File: config.mk
export PLATFORM = asap7
export DESIGN_NAME = host_rx_fifo_flat
export DESIGN_NICKNAME = d
export VERILOG_FILES = /design/src/rtl/host_rx_fifo_if.sv /design/src/rtl/host_rx_fifo.sv /design/src/flat_wrapper.sv
export SDC_FILE = /design/constraint.sdc
export NUM_CORES = 1
export LEC_CHECK = 0
export BUFFER_PORTS_ARGS = -buffer_cell BUFx4_ASAP7_75t_R
export CAP_MARGIN = 20
export CORE_MARGIN = 1
export CORE_UTILIZATION = 55
export CORNER = TC
export CTS_BUF_LIST = BUFx16f_ASAP7_75t_R
export CTS_CLUSTER_DIAMETER = 10
export DETAILED_ROUTE_END_ITERATION = 10
export PLACE_DENSITY = 0.84
export REMOVE_ABC_BUFFERS = 1
export SYNTH_ARGS = -nofsm -noshare
export SYNTH_HDL_FRONTEND = slang
export SYNTH_SLANG_ARGS = --single-unit
File: constraint.sdc
# times in ps, capacitances in fF
create_clock -name clk -period 470 [get_ports clk]
set_input_delay 47 -clock clk [delete_from_list [all_inputs] [get_ports clk]]
set_output_delay 47 -clock clk [all_outputs]
set_load 2 [all_outputs]
File: src/rtl/host_rx_fifo_if.sv
// Host-to-target byte FIFO bundle: host valid/ready push side, show-ahead pop side
// toward the m68k glue, plus occupancy and sticky underflow status.
interface host_rx_fifo_if #(
  parameter int WIDTH      = 8,
  parameter int DEPTH_LOG2 = 4
);
  logic [WIDTH-1:0]    in_data;
  logic                in_valid;
  logic                in_ready;
  logic [WIDTH-1:0]    TX_data;
  logic                TXE;
  logic                TX_read;
  logic [DEPTH_LOG2:0] level;
  logic                underflow;
  logic                clr_flags;

  modport master (
    output in_data, in_valid, TX_read, clr_flags,
    input  in_ready, TX_data, TXE, level, underflow
  );

  modport slave (
    input  in_data, in_valid, TX_read, clr_flags,
    output in_ready, TX_data, TXE, level, underflow
  );
endinterface

File: src/rtl/host_rx_fifo.sv
// Byte FIFO feeding host bytes to the m68k glue. Show-ahead output register holds
// the head byte; a rising edge on TX_read pops one entry. Full/empty come from level.
module host_rx_fifo #(
  parameter int WIDTH      = 8,
  parameter int DEPTH_LOG2 = 4
) (
  input logic           clk,
  input logic           rstn,
  host_rx_fifo_if.slave bus
);
  localparam int DEPTH = 2 ** DEPTH_LOG2;
  localparam logic [DEPTH_LOG2:0]   LVL_FULL = DEPTH[DEPTH_LOG2:0];
  localparam logic [DEPTH_LOG2:0]   LVL_ZERO = {(DEPTH_LOG2+1){1'b0}};
  localparam logic [DEPTH_LOG2:0]   LVL_ONE  = {{DEPTH_LOG2{1'b0}}, 1'b1};
  localparam logic [DEPTH_LOG2-1:0] PTR_ONE  = {{(DEPTH_LOG2-1){1'b0}}, 1'b1};

  logic [WIDTH-1:0]      r_mem [DEPTH];
  logic [DEPTH_LOG2-1:0] r_wr_ptr;
  logic [DEPTH_LOG2-1:0] r_rd_ptr;
  logic [DEPTH_LOG2:0]   r_level;
  logic                  r_rd_q;
  logic                  r_underflow;
  logic                  r_in_ready;
  logic [WIDTH-1:0]      r_tx_data;
  logic                  r_txe;

  logic                  w_push;
  logic                  w_pop_ev;
  logic                  w_empty;
  logic                  w_pop;
  logic                  w_uf_set;
  logic [DEPTH_LOG2-1:0] w_wr_ptr_nxt;
  logic [DEPTH_LOG2-1:0] w_rd_ptr_nxt;
  logic [DEPTH_LOG2:0]   w_level_after_pop;
  logic [DEPTH_LOG2:0]   w_level_nxt;
  logic [WIDTH-1:0]      w_head_nxt;
  logic                  w_underflow_nxt;

  // Next-state for pointers, level, head byte and underflow flag
  always_comb begin
    w_push            = bus.in_valid & r_in_ready;
    w_pop_ev          = bus.TX_read & ~r_rd_q;
    w_empty           = (r_level == LVL_ZERO);
    w_pop             = w_pop_ev & ~w_empty;
    w_uf_set          = w_pop_ev & w_empty;
    w_wr_ptr_nxt      = r_wr_ptr;
    w_rd_ptr_nxt      = r_rd_ptr;
    w_level_after_pop = r_level;
    w_level_nxt       = r_level;
    w_head_nxt        = r_tx_data;
    w_underflow_nxt   = r_underflow;

    if (w_push) begin
      w_wr_ptr_nxt = r_wr_ptr + PTR_ONE;
    end else begin
      w_wr_ptr_nxt = r_wr_ptr;
    end

    if (w_pop) begin
      w_rd_ptr_nxt      = r_rd_ptr + PTR_ONE;
      w_level_after_pop = r_level - LVL_ONE;
    end else begin
      w_rd_ptr_nxt      = r_rd_ptr;
      w_level_after_pop = r_level;
    end

    if (w_push) begin
      w_level_nxt = w_level_after_pop + LVL_ONE;
    end else begin
      w_level_nxt = w_level_after_pop;
    end

    // A byte landing in an otherwise empty queue is not yet in r_mem: bypass it
    if (w_level_nxt == LVL_ZERO) begin
      w_head_nxt = r_tx_data;
    end else if (w_push && (w_level_after_pop == LVL_ZERO)) begin
      w_head_nxt = bus.in_data;
    end else begin
      w_head_nxt = r_mem[w_rd_ptr_nxt];
    end

    if (w_uf_set) begin
      w_underflow_nxt = 1'b1;
    end else if (bus.clr_flags) begin
      w_underflow_nxt = 1'b0;
    end else begin
      w_underflow_nxt = r_underflow;
    end
  end

  // Storage write; contents are intentionally not reset
  always_ff @(posedge clk) begin
    if (w_push) begin
      r_mem[r_wr_ptr] <= bus.in_data;
    end
  end

  // Control and output registers with synchronous active-low reset
  always_ff @(posedge clk) begin
    if (!rstn) begin
      r_wr_ptr    <= {DEPTH_LOG2{1'b0}};
      r_rd_ptr    <= {DEPTH_LOG2{1'b0}};
      r_level     <= LVL_ZERO;
      r_rd_q      <= 1'b0;
      r_underflow <= 1'b0;
      r_in_ready  <= 1'b0;
      r_tx_data   <= {WIDTH{1'b0}};
      r_txe       <= 1'b1;
    end else begin
      r_wr_ptr    <= w_wr_ptr_nxt;
      r_rd_ptr    <= w_rd_ptr_nxt;
      r_level     <= w_level_nxt;
      r_rd_q      <= bus.TX_read;
      r_underflow <= w_underflow_nxt;
      r_in_ready  <= (w_level_nxt != LVL_FULL);
      r_tx_data   <= w_head_nxt;
      r_txe       <= (w_level_nxt == LVL_ZERO);
    end
  end

  assign bus.in_ready  = r_in_ready;
  assign bus.TX_data   = r_tx_data;
  assign bus.TXE       = r_txe;
  assign bus.level     = r_level;
  assign bus.underflow = r_underflow;
endmodule

File: src/flat_wrapper.sv
// flat-port wrapper written by rule: the top's interface ports become plain ports
module host_rx_fifo_flat 
#(
  parameter int WIDTH      = 8,
  parameter int DEPTH_LOG2 = 4
)
  (clk, rstn, bus_in_data, bus_in_valid, bus_TX_read, bus_clr_flags, bus_in_ready, bus_TX_data, bus_TXE, bus_level, bus_underflow);
  host_rx_fifo_if #(.WIDTH(WIDTH), .DEPTH_LOG2(DEPTH_LOG2)) bus_i ();
  input logic clk;
  input logic rstn;
  input wire logic [$bits(bus_i.in_data)-1:0] bus_in_data;
  input wire logic [$bits(bus_i.in_valid)-1:0] bus_in_valid;
  input wire logic [$bits(bus_i.TX_read)-1:0] bus_TX_read;
  input wire logic [$bits(bus_i.clr_flags)-1:0] bus_clr_flags;
  output wire logic [$bits(bus_i.in_ready)-1:0] bus_in_ready;
  output wire logic [$bits(bus_i.TX_data)-1:0] bus_TX_data;
  output wire logic [$bits(bus_i.TXE)-1:0] bus_TXE;
  output wire logic [$bits(bus_i.level)-1:0] bus_level;
  output wire logic [$bits(bus_i.underflow)-1:0] bus_underflow;
  assign bus_i.in_data = bus_in_data;
  assign bus_i.in_valid = bus_in_valid;
  assign bus_i.TX_read = bus_TX_read;
  assign bus_i.clr_flags = bus_clr_flags;
  assign bus_in_ready = bus_i.in_ready;
  assign bus_TX_data = bus_i.TX_data;
  assign bus_TXE = bus_i.TXE;
  assign bus_level = bus_i.level;
  assign bus_underflow = bus_i.underflow;
  host_rx_fifo #(.WIDTH(WIDTH), .DEPTH_LOG2(DEPTH_LOG2)) u_core (.clk(clk), .rstn(rstn), .bus(bus_i));
endmodule
**After elaboration in Yosys (flattened, before gate mapping)**

Memory sizes are Yosys's and may differ from the RTL's.
Index checks and enable logic that the tools add are counted.

- Bitwise gates (word level): 6
- Reduce and logical (&&, ||, !) cells: 5
- Add/sub/neg operators: 4
- Muxes and demuxes: 8
- Equal/unequal tests: 1

Operators with widths:

| kind | count |
|---|---|
| $logic_not 5->1 | 3 |
| $mux 5 | 2 |
| $add 4x1->4 const B | 2 |
| $mux 8 | 1 |
| $add 5x1->5 const B | 1 |
| $ne 5x5->1 const B | 1 |
| $sub 5x1->5 const B | 1 |
| $and 1x1->1 | 4 |
| $mux 1 | 4 |
| $mux 4 | 1 |
| $not 1->1 | 2 |
| $reduce_bool 2->1 | 1 |
| $logic_and 1x1->1 | 1 |

- Bits in registers: 25
- Input port bits: 13
- Output and inout bits: 16
- RAM bits: 128
- Memories: 1

Memories:

| name | depth | width | read ports | clocked after Yosys merged registers in | wr ports | line | source |
|---|---|---|---|---|---|---|---|
| u_core.r_mem | 16 | 8 | 1 | 0 | 1 | host_rx_fifo.sv:17 | `logic [WIDTH-1:0] r_mem [DEPTH];` |

**Logic depth before layout (Yosys ltp)**

Gate-level depths: netlist (run 1).

- Word-level depth: 7
- Mapped depth: 10
- Depth with buffers taken out: 7

**Worst setup path before layout (run 1)**

OpenSTA, ideal clock, no wires.

- Path kind: register -> register
- Start point: register u_core.r_level[2] (netlist: u_core.bus.level[2])
- End point: register u_core.r_tx_data[7] (netlist: u_core.bus.TX_data[7])
- Stages on the path, launching flop included: 8
- Setup slack: 120.3 ps
- Arrival time: 329.0 ps
- Setup time: 20.7 ps
- Clock period less this slack: 349.7 ps
- Path buffers: 0
- Data required time: 449.3 ps
- Cell sequence: DFFHQNx1 -> AND5x2 -> OR4x2 -> AO22x2 -> OA211x2 -> OA211x2 -> OR4x1 -> OAI21x1

- Longest elaborated chain between the ends: 7
- Elaborated cells between the ends (all ways): 13
- Those cells by class: add/sub: 2; mux: 4; bitwise: 2; reduce/logical: 4; memory: 1

Ends and longest elaborated chain:

| element | line | source |
|---|---|---|
| start: declaration | host_rx_fifo.sv:20 | `logic [DEPTH_LOG2:0] r_level;` |
| start signal: assignment | host_rx_fifo.sv:112 | `r_level <= w_level_nxt;` |
| branches (longest 7 deep; another with $sub 5x1->5) | -- |  |
| end signal: assignment | host_rx_fifo.sv:107 | `r_tx_data <= {WIDTH{1'b0}};` |
| end signal: assignment | host_rx_fifo.sv:116 | `r_tx_data <= w_head_nxt;` |
| end: declaration | host_rx_fifo.sv:24 | `logic [WIDTH-1:0] r_tx_data;` |

Parallel ways; which one is timed is not known.
A chain may end at the register's enable or synchronous reset.

**Worst setup path in the final report (run 1)**

- Start point: register u_core.r_rd_ptr[0]
- End point: register u_core.r_tx_data[6] (netlist: u_core.bus.TX_data[6])

- Longest elaborated chain between the ends: 4

Ends and longest elaborated chain:

| element | line | source |
|---|---|---|
| start: declaration | host_rx_fifo.sv:19 | `logic [DEPTH_LOG2-1:0] r_rd_ptr;` |
| start signal: assignment | host_rx_fifo.sv:102 | `r_rd_ptr <= {DEPTH_LOG2{1'b0}};` |
| start signal: assignment | host_rx_fifo.sv:111 | `r_rd_ptr <= w_rd_ptr_nxt;` |
| $add 4x1->4 | host_rx_fifo.sv:60 | `w_rd_ptr_nxt = r_rd_ptr + PTR_ONE;` |
| $mux 4 * | host_rx_fifo.sv:59 | `if (w_pop) begin` |
| $mem_v2 16x8 * | -- |  |
| $mux 8 * | host_rx_fifo.sv:76 | `end else if (w_push && (w_level_after_pop == LVL_ZERO)) begin` |

Every way passes the cells marked *; elsewhere a longest branch is shown, timed or not.

==> metrics.txt, run 1 <==
library cells used by synthesis 39; DIE HEIGHT 16.4 um; xor/xnor share of the synthesized area 1.13%; clock skew 6.98 ps; max-cap check violation count 0; # DRC 0; cts hold-fix bufs 0; row count 52; # setup viols final 0; area delta synth->final 7.70%; global placement routability congestion 0.605; gr ovfl total 0; count of pins over their slew limit 0; fin area 123 um^2; ys flop type DFFHQNx1; number of port buffers 28; critical path type reg2reg; Clock Latency Late Sink 63 ps; Num CTS Buffers 17; largest net degree at the start of global routing 49; antenna-violating nets left 0; Area after DPL 116 um^2; Worst Path Buf+Inv 1; CP required 522 ps; CTS Buffer Depth 2; number of global-route vias before repair 6967; P per Cell Area 12400 nW/um^2; Routed WL 2230 um; IO Pins 29; CTS Root Cell BUFx16f; Worst IR Drop VDD 0.00459 V; Setup Buffers After CTS 0; Crit path max-delay family simple AND/OR/NAND/NOR gates; Num Clock Sinks 153; Tightest Pin Transition 169 ps; Compound-Gate Fraction of Synth Area 28.0%; Ys Warns 1; Fin Setup TNS 0 ps; Rel. slew slack 47.1%; Worst Setup Start Kind register; Final nets 871; clock slew seen by the registers of the worst setup and hold paths 14 ps; first-pass GRT wire length 3480 um; overall routing resource usage 10.1%; worst-path cell chain INVx1 > NAND2x1 > OR3x1 > AND4x1 > AND5x1 > AO21x1 > OAI21x1; Final Cycle Share 88.1%; highest clock rate 2.41 GHz; final hold violations 0; crit path max fanout 18; most common cell after layout, fill and taps aside DFFHQNx1; die width 16.4 um; TritonCTS clock tree done; largest family of logic cells by synthesized area compound AO/OA/AOI/OAI gates; critical path endpoint category register; outcome finished, final reports clean; most frequent cells in the layout 152 x DFFHQNx1, 98 x AO21x1, 85 x NAND2x1, 78 x NOR2x1, 77 x OA21x2; Yosys reg bits 153; crit path DAT 466 ps; initial DRC count 247; Static Leak 121 nW; CP max stage delay 101 ps; drt first pass iters 4; Syn Area/Cell 0.131 um^2; DR vias/cell 8.10; Critical-path top delay cell DFFHQNx1; CTS resizes 0; Post-DP HPWL 1430 um; minimum clock period 414 ps; htree depth 4; vias 7886; WL/cell 2.29 um; register area share after synthesis 39.2%; Hold Path Class in2reg; RSZ-0062 raised after global routing false; Initial Util 56.6%; Die ar. 268 um^2; antenna diode count 0; core area 201 um^2; async set or reset register ratio after synthesis 0%; mapped cell area 114 um^2; share of layout cells above drive strength 1 34.6%; Mapped Cells 866; Adder-Cell Fraction of Synth Area 0%; simple-gate portion of the synthesized area 26.1%
## cells in the mapped netlist, drive strengths merged, types with 9 or more instances
| cell | count | area [um^2] |
|---|---|---|
| DFFHQN | 153 | 44.6 |
| AO21 | 98 | 8.57 |
| NAND2 | 86 | 7.58 |
| NOR2 | 79 | 6.97 |
| OA21 | 77 | 7.86 |
| BUF | 67 | 5.21 |
| OR3 | 58 | 5.07 |
| AND2 | 42 | 3.67 |
| OA211 | 31 | 3.62 |
| OA22 | 29 | 4.23 |
| INV | 27 | 1.20 |
| OR2 | 17 | 1.49 |
| AND3 | 15 | 1.31 |
| OA33 | 12 | 1.75 |
| OR4 | 12 | 1.24 |
| AOI21 | 9 | 1.05 |
## worst paths after layout
check | startpoint | end | slack, ps | cells past startpoint
setup / recovery | u_core.r_rd_ptr[0] | u_core.bus.TX_data[6] | 56 | 7
hold / removal | bus_TX_read | u_core.r_rd_q | 14 | 2
setup reg to reg | u_core.r_rd_ptr[0] | u_core.bus.TX_data[6] | 56 | 7
hold reg to reg | u_core.r_mem[1][1] | u_core.r_mem[1][1] | 65 | 2
## flip-flops by register name, summed over array words and instances, names as in the netlist, 4 cells and up
name	count
u_core.bus.level	5
u_core.r_mem	128
u_core.r_rd_ptr	4
u_core.r_wr_ptr	4
u_core.bus.TX_data	8
## cell type report
class                           count  area (um^2)
Fill cell                         974         78.4
Multi-Input combinational cell    619         62.8
Sequential cell                   153         44.6
Clock buffer                       18         5.77
Timing Repair Buffer               40         3.97
Tap cell                          104         3.03
Inverter                           27         1.20
Clock inverter                     13         1.18
## layer usage
layer | GRT usage (%) | vias to the layer above | wire length, um
M5 | 2.13 | 0 | 37
M2 | 24.3 | 4326 | 864
M4 | 2.67 | 39 | 238
M3 | 20.3 | 476 | 1090
M7 | 0 | - | 0
M6 | 0 | 0 | 0
M1 | - | 3045 | -
## cells by family after synthesis
group / after synthesis
simple gates: 326
compound gates: 285
flops: 153
buf+inv: 94
xor+xnor: 8
## stage by stage
step	std cells	setup WS [ps]	utilization (%)	hold WS, ps	total power [mW]
6_report	974	55.8	61.0	14.1	1.52
4_1_cts	974	66.8	61.0	14.5	1.51
2_1_floorplan	799	-122	-	45.0	0.974
3_3_place_gp	943	72.7	57.5	65.0	1.07
3_5_place_dp	943	69.5	57.5	64.7	1.07
5_1_grt	974	47.1	61.0	11.7	1.55
## power by group
group	switching (mW)	leakage (nW)	internal, mW
Combinational	0.286	77.4	0.300
Sequential	0.0343	33.1	0.448
Clock	0.176	10.2	0.271
Total	0.496	121	1.02
Note: power is estimated with default switching activity, not from simulation.
==> run 2, diff against run 1 <==
--- a/config.mk
+++ b/config.mk
@@ -7,13 +7,15 @@
 export LEC_CHECK = 0
 export BUFFER_PORTS_ARGS = -buffer_cell BUFx4_ASAP7_75t_R
 export CAP_MARGIN = 20
+export CELL_PAD_IN_SITES_DETAIL_PLACEMENT = 0
+export CELL_PAD_IN_SITES_GLOBAL_PLACEMENT = 1
 export CORE_MARGIN = 1
-export CORE_UTILIZATION = 55
+export CORE_UTILIZATION = 30
 export CORNER = TC
-export CTS_BUF_LIST = BUFx16f_ASAP7_75t_R
+export CTS_BUF_LIST = BUFx8_ASAP7_75t_R
 export CTS_CLUSTER_DIAMETER = 10
 export DETAILED_ROUTE_END_ITERATION = 10
-export PLACE_DENSITY = 0.84
+export PLACE_DENSITY = 0.65
 export REMOVE_ABC_BUFFERS = 1
 export SYNTH_ARGS = -nofsm -noshare
 export SYNTH_HDL_FRONTEND = slang
==> run 2 against run 1 <==
Register-to-register slack improved by 15 ps; utilization shrank 29 points; worst hold slack worse by 1.8 ps; total power fell by 9.6%; cell count up 4.1%; combinational power increased by 2%; via count decreased by 1.3%; critical endpoint is now u_core.bus.TX_data[1]; largest cell class unchanged; highest routed layer unchanged.
==> metrics.txt, run 2 (synthesis results as in run 1) <==
outcome finished, final reports clean; antenna-violating nets left 0; Critical R2R Launch u_core.r_rd_q; post-place setup slack 64.7 ps; DR vias/cell 7.67; max FFs per register 128; Num Clock Sinks 153; die width 21.5 um; DIE HEIGHT 21.5 um; minimum clock period 399 ps; number of port buffers 28; highest clock rate 2.51 GHz; Final nets 872; Hold Worst Slack 12.3 ps; Hold Crit Start bus_TX_read; FF-to-FF setup slack 71 ps; final hold violations 0; gr ovfl total 0; worst-path cell chain NAND2x1 > AO21x1 > OA33x2 > AND5x1 > AND2x2 > AOI21x1 > AO31x2; WL/cell 2.55 um; Rel. slew slack 44.2%; row count 71; area delta synth->final 6.38%; CTS Root Cell BUFx8; largest net degree at the start of global routing 43; Final Power 1.37 mW; layout filler cell count 1713; Hold Path Class in2reg; critical path type reg2reg; RSZ-0062 raised after global routing false; cts hold-fix bufs 0; crit path DAT 458 ps; R2R cell count 7; M3 Use GR 13.1%; drt first pass iters 4; core area 373 um^2; Routed WL 2590 um; # DRC 0; critical path endpoint category register; share of layout cells above drive strength 1 34.6%; Clock Latency Late Sink 65 ps; antenna diode count 0; Critical-path top delay cell AO21x1; Static Leak 116 nW; Setup Buffers After CTS 0; clock slew seen by the registers of the worst setup and hold paths 17 ps; CP required 530 ps; first-pass GRT wire length 3890 um; Num CTS Buffers 17; most common cell after layout, fill and taps aside DFFHQNx1; initial DRC count 158; P per Cell Area 11300 nW/um^2; CP max stage delay 100 ps; Min-Delay Endpoint u_core.r_rd_q; vias 7781; GR peak layer M2; htree depth 4; worst hold path stage count 2; crit path max fanout 25; TritonCTS clock tree done; Worst Setup Start Kind register; clock skew 5.20 ps; Initial Util 30.5%; Die ar. 461 um^2; global placement routability congestion 0.563; R2R Path End u_core.bus.TX_data[1]; overall routing resource usage 6.78%; IO Pins 29; # setup viols final 0; Tightest Pin Transition 179 ps; Final Cycle Share 84.9%; number of global-route vias before repair 6879; most frequent cells in the layout 152 x DFFHQNx1, 98 x AO21x1, 85 x NAND2x1, 78 x NOR2x1, 77 x OA21x2; M4 Resource Use GR 1.38%; Worst IR Drop VDD 0.00310 V; PnR worst setup slack 71.1 ps; max-cap check violation count 0; CTS Buffer Depth 2; Area after DPL 117 um^2; Reg with most FFs u_core.r_mem; fin area 121 um^2; Post-DP HPWL 1680 um; Worst setup startpoint u_core.r_rd_q; count of pins over their slew limit 0; CTS resizes 0; GR Layer Usage M2 17.3%
## run 2: changes by cell type in the layout (fill, tap and decap cells not counted)
cell and delta:
INVx4 +2, INVx6 +1, BUFx8 +17, BUFx3 +1, BUFx16f -18, INVx3 +1, INVx5 +3, INVx1 +1
INVx2 -5, CKINVDCx5p33 -1
## run 2: how the worst max path moves through the flow
stage	slack, ps	depth (start not counted)	to
after floorplan	-122	7	u_core.bus.TX_data[7]
after global placement	63	8	u_core.bus.TX_data[1]
after detailed placement	65	8	u_core.bus.TX_data[1]
after CTS	74	7	u_core.bus.TX_data[4]
after global routing	60	7	u_core.bus.TX_data[4]
final	71	7	u_core.bus.TX_data[1]
## run 2: cell type report
type	count	area (um^2)	share of cell area, %
multi-input cells	619	62.8	51.8
flip-flops and latches	153	44.6	36.9
well taps	142	4.14	3.42
repair buffers	41	4.05	3.35
clock buffers	17	2.97	2.46
clock inverters	15	1.28	1.06
inverters	27	1.20	0.988
## run 2: routing by layer
metal / share of wire [%] / vias to the layer above / routed length, um
M1: - / 3048 / -
M2: 45 / 4358 / 1160
M3: 47 / 344 / 1220
M4: 6.5 / 31 / 169
M5: 1.4 / 0 / 36
M6: 0 / 0 / 0
M7: 0 / - / 0
## run 2: worst max-delay path, delay by kind of cell (launching register included)
family / cells / cell delay (ps)
AOI/OAI and AO/OA: 4 / 190
DFF: 1 / 55
and+or+nand+nor: 3 / 139
## run 2: report_power, final
| group | internal, mW | switching, mW | total [mW] |
|---|---|---|---|
| clock network | 0.138 | 0.160 | 0.298 |
| registers | 0.444 | 0.0334 | 0.478 |
| logic | 0.302 | 0.294 | 0.595 |
## run 2: per-stage QoR
| step | setup TNS, ps | util (%) | instances |
|---|---|---|---|
| 2_1_floorplan | -671 | - | 799 |
| 3_5_place_dp | 0 | 31.3 | 982 |
| 3_3_place_gp | 0 | 31.3 | 982 |
| 5_1_grt | 0 | 32.5 | 1014 |
| 6_report | 0 | 32.5 | 1014 |
| 4_1_cts | 0 | 32.5 | 1014 |
==> run 3, diff against run 2 <==
==> constraint.sdc (replaced) <==
# times in ps, capacitances in fF
create_clock -name clk -period 415 [get_ports clk]
set_input_delay 41.5 -clock clk [delete_from_list [all_inputs] [get_ports clk]]
set_output_delay 41.5 -clock clk [all_outputs]
set_load 2 [all_outputs]
==> run 3 against run 2 <==
Die area unchanged; critical path depth up 1; combinational power up 18%; register-to-register slack worse by 22 ps; cell count up 0.89%; worst hold slack worse by 7.9 ps; clock power up 16%; sequential share of layout area down 0.33 points; sequential power up 12%; highest routed layer unchanged.
==> metrics.txt, run 3 (synthesis results as in run 1) <==
outcome finished, final reports clean; Fin Setup TNS 0 ps; most common cell after layout, fill and taps aside DFFHQNx1; DR vias/cell 7.70; Num CTS Buffers 17; Clock Latency Late Sink 66 ps; Tightest Pin Transition 177 ps; Min-Delay Endpoint u_core.r_rd_q; cts hold-fix bufs 0; DIE HEIGHT 21.5 um; utilization after layout 32.8%; fin area 122 um^2; max FFs per register 128; share of layout cells above drive strength 1 35.4%; vias 7876; Die ar. 461 um^2; minimum clock period 366 ps; clock slew seen by the registers of the worst setup and hold paths 20 ps; clock skew 5.59 ps; CP required 466 ps; Final Cycle Share 88.2%; area delta synth->final 7.33%; antenna-violating nets left 0; drt first pass iters 4; Final Power 1.58 mW; initial DRC count 143; critical path type reg2reg; Routed WL 2570 um; R2R cell count 8; overall routing resource usage 6.75%; Post-DP HPWL 1680 um; WL/cell 2.51 um; critical path endpoint category register; most frequent cells in the layout 152 x DFFHQNx1, 98 x AO21x1, 85 x NAND2x1, 78 x NOR2x1, 77 x OA21x2; IO Pins 29; largest net degree at the start of global routing 43; htree depth 4; crit path max fanout 9; Hold Path Class in2reg; row count 71; die width 21.5 um; RSZ-0062 raised after global routing false; crit path DAT 417 ps; TritonCTS clock tree done; Initial Util 30.5%; # setup viols final 0; Rel. slew slack 44.8%; # DRC 0; Static Leak 118 nW; first-pass GRT wire length 3880 um; P per Cell Area 12900 nW/um^2; FF-to-FF setup slack 49 ps; Hold Worst Slack 4.43 ps; gr ovfl total 0; count of pins over their slew limit 0; Critical R2R Launch u_core.bus.level[0]; global placement routability congestion 0.547; Worst IR Drop VDD 0.00381 V; Setup Buffers After CTS 0; max-cap check violation count 0; number of global-route vias before repair 6893; Final nets 881; CTS Buffer Depth 2; R2R Path End u_core.bus.TX_data[2]; final hold violations 0; CTS Root Cell BUFx8; Hold Crit Start bus_TX_read; highest clock rate 2.73 GHz; Area after DPL 118 um^2; Num Clock Sinks 153; CTS resizes 0; worst hold path stage count 2; number of port buffers 28; antenna diode count 0; Reg with most FFs u_core.r_mem; core area 373 um^2; Worst Setup Start Kind register
## run 3: routing by layer
layer / vias to the layer above / global-route usage [%] / routed length, um
M1: 3066 / - / -
M2: 4459 / 16.9 / 1170
M3: 315 / 13.4 / 1220
M4: 36 / 1.31 / 143
M5: 0 / 1.17 / 37
M6: 0 / 0 / 0
M7: - / 0 / 0
## run 3: layout make-up
class                           instances  area [um^2]
Sequential cell                       153         44.6
Timing Repair Buffer                   50         5.02
Tap cell                              142         4.14
Clock buffer                           18         3.15
Fill cell                            1706          251
Multi-Input combinational cell        619         62.8
Clock inverter                         14         1.22
Inverter                               27         1.20
## run 3: worst max-delay path: stages, from the launching register on
cell and delay, ps:
DFFHQNx1 57, BUFx3 32, OR4x1 41, OA21x2 28, AOI221x1 30, AO21x1 34, AND3x1 65, AO21x1 34
AO31x2 24
## run 3: worst max path at each step
| stage | endpoint | from | cells past startpoint | slack, ps |
|---|---|---|---|---|
| 5_1_grt | u_core.bus.TX_data[3] | u_core.bus.level[2] | 8 | 39 |
| 3_3_place_gp | u_core.bus.TX_data[2] | u_core.bus.level[0] | 8 | 50 |
| 6_report | u_core.bus.TX_data[2] | u_core.bus.level[0] | 8 | 49 |
| 3_5_place_dp | u_core.bus.TX_data[7] | bus_TX_read | 9 | 48 |
| 2_1_floorplan | u_core.bus.TX_data[7] | u_core.r_rd_ptr[1] | 7 | -177 |
| 4_1_cts | u_core.bus.TX_data[0] | u_core.bus.level[2] | 9 | 51 |
## run 3: metrics by stage
step                cells  setup slack, ps
global placement      991             50.0
global route         1023             39.4
finish               1023             49.1
floorplan             799             -177
CTS                  1023             51.3
detailed placement    991             47.9
## run 3: power by group
group / switching, mW / internal [mW] / total, mW
Sequential: 0.0318 / 0.503 / 0.535
Combinational: 0.344 / 0.357 / 0.701
Clock: 0.181 / 0.163 / 0.345
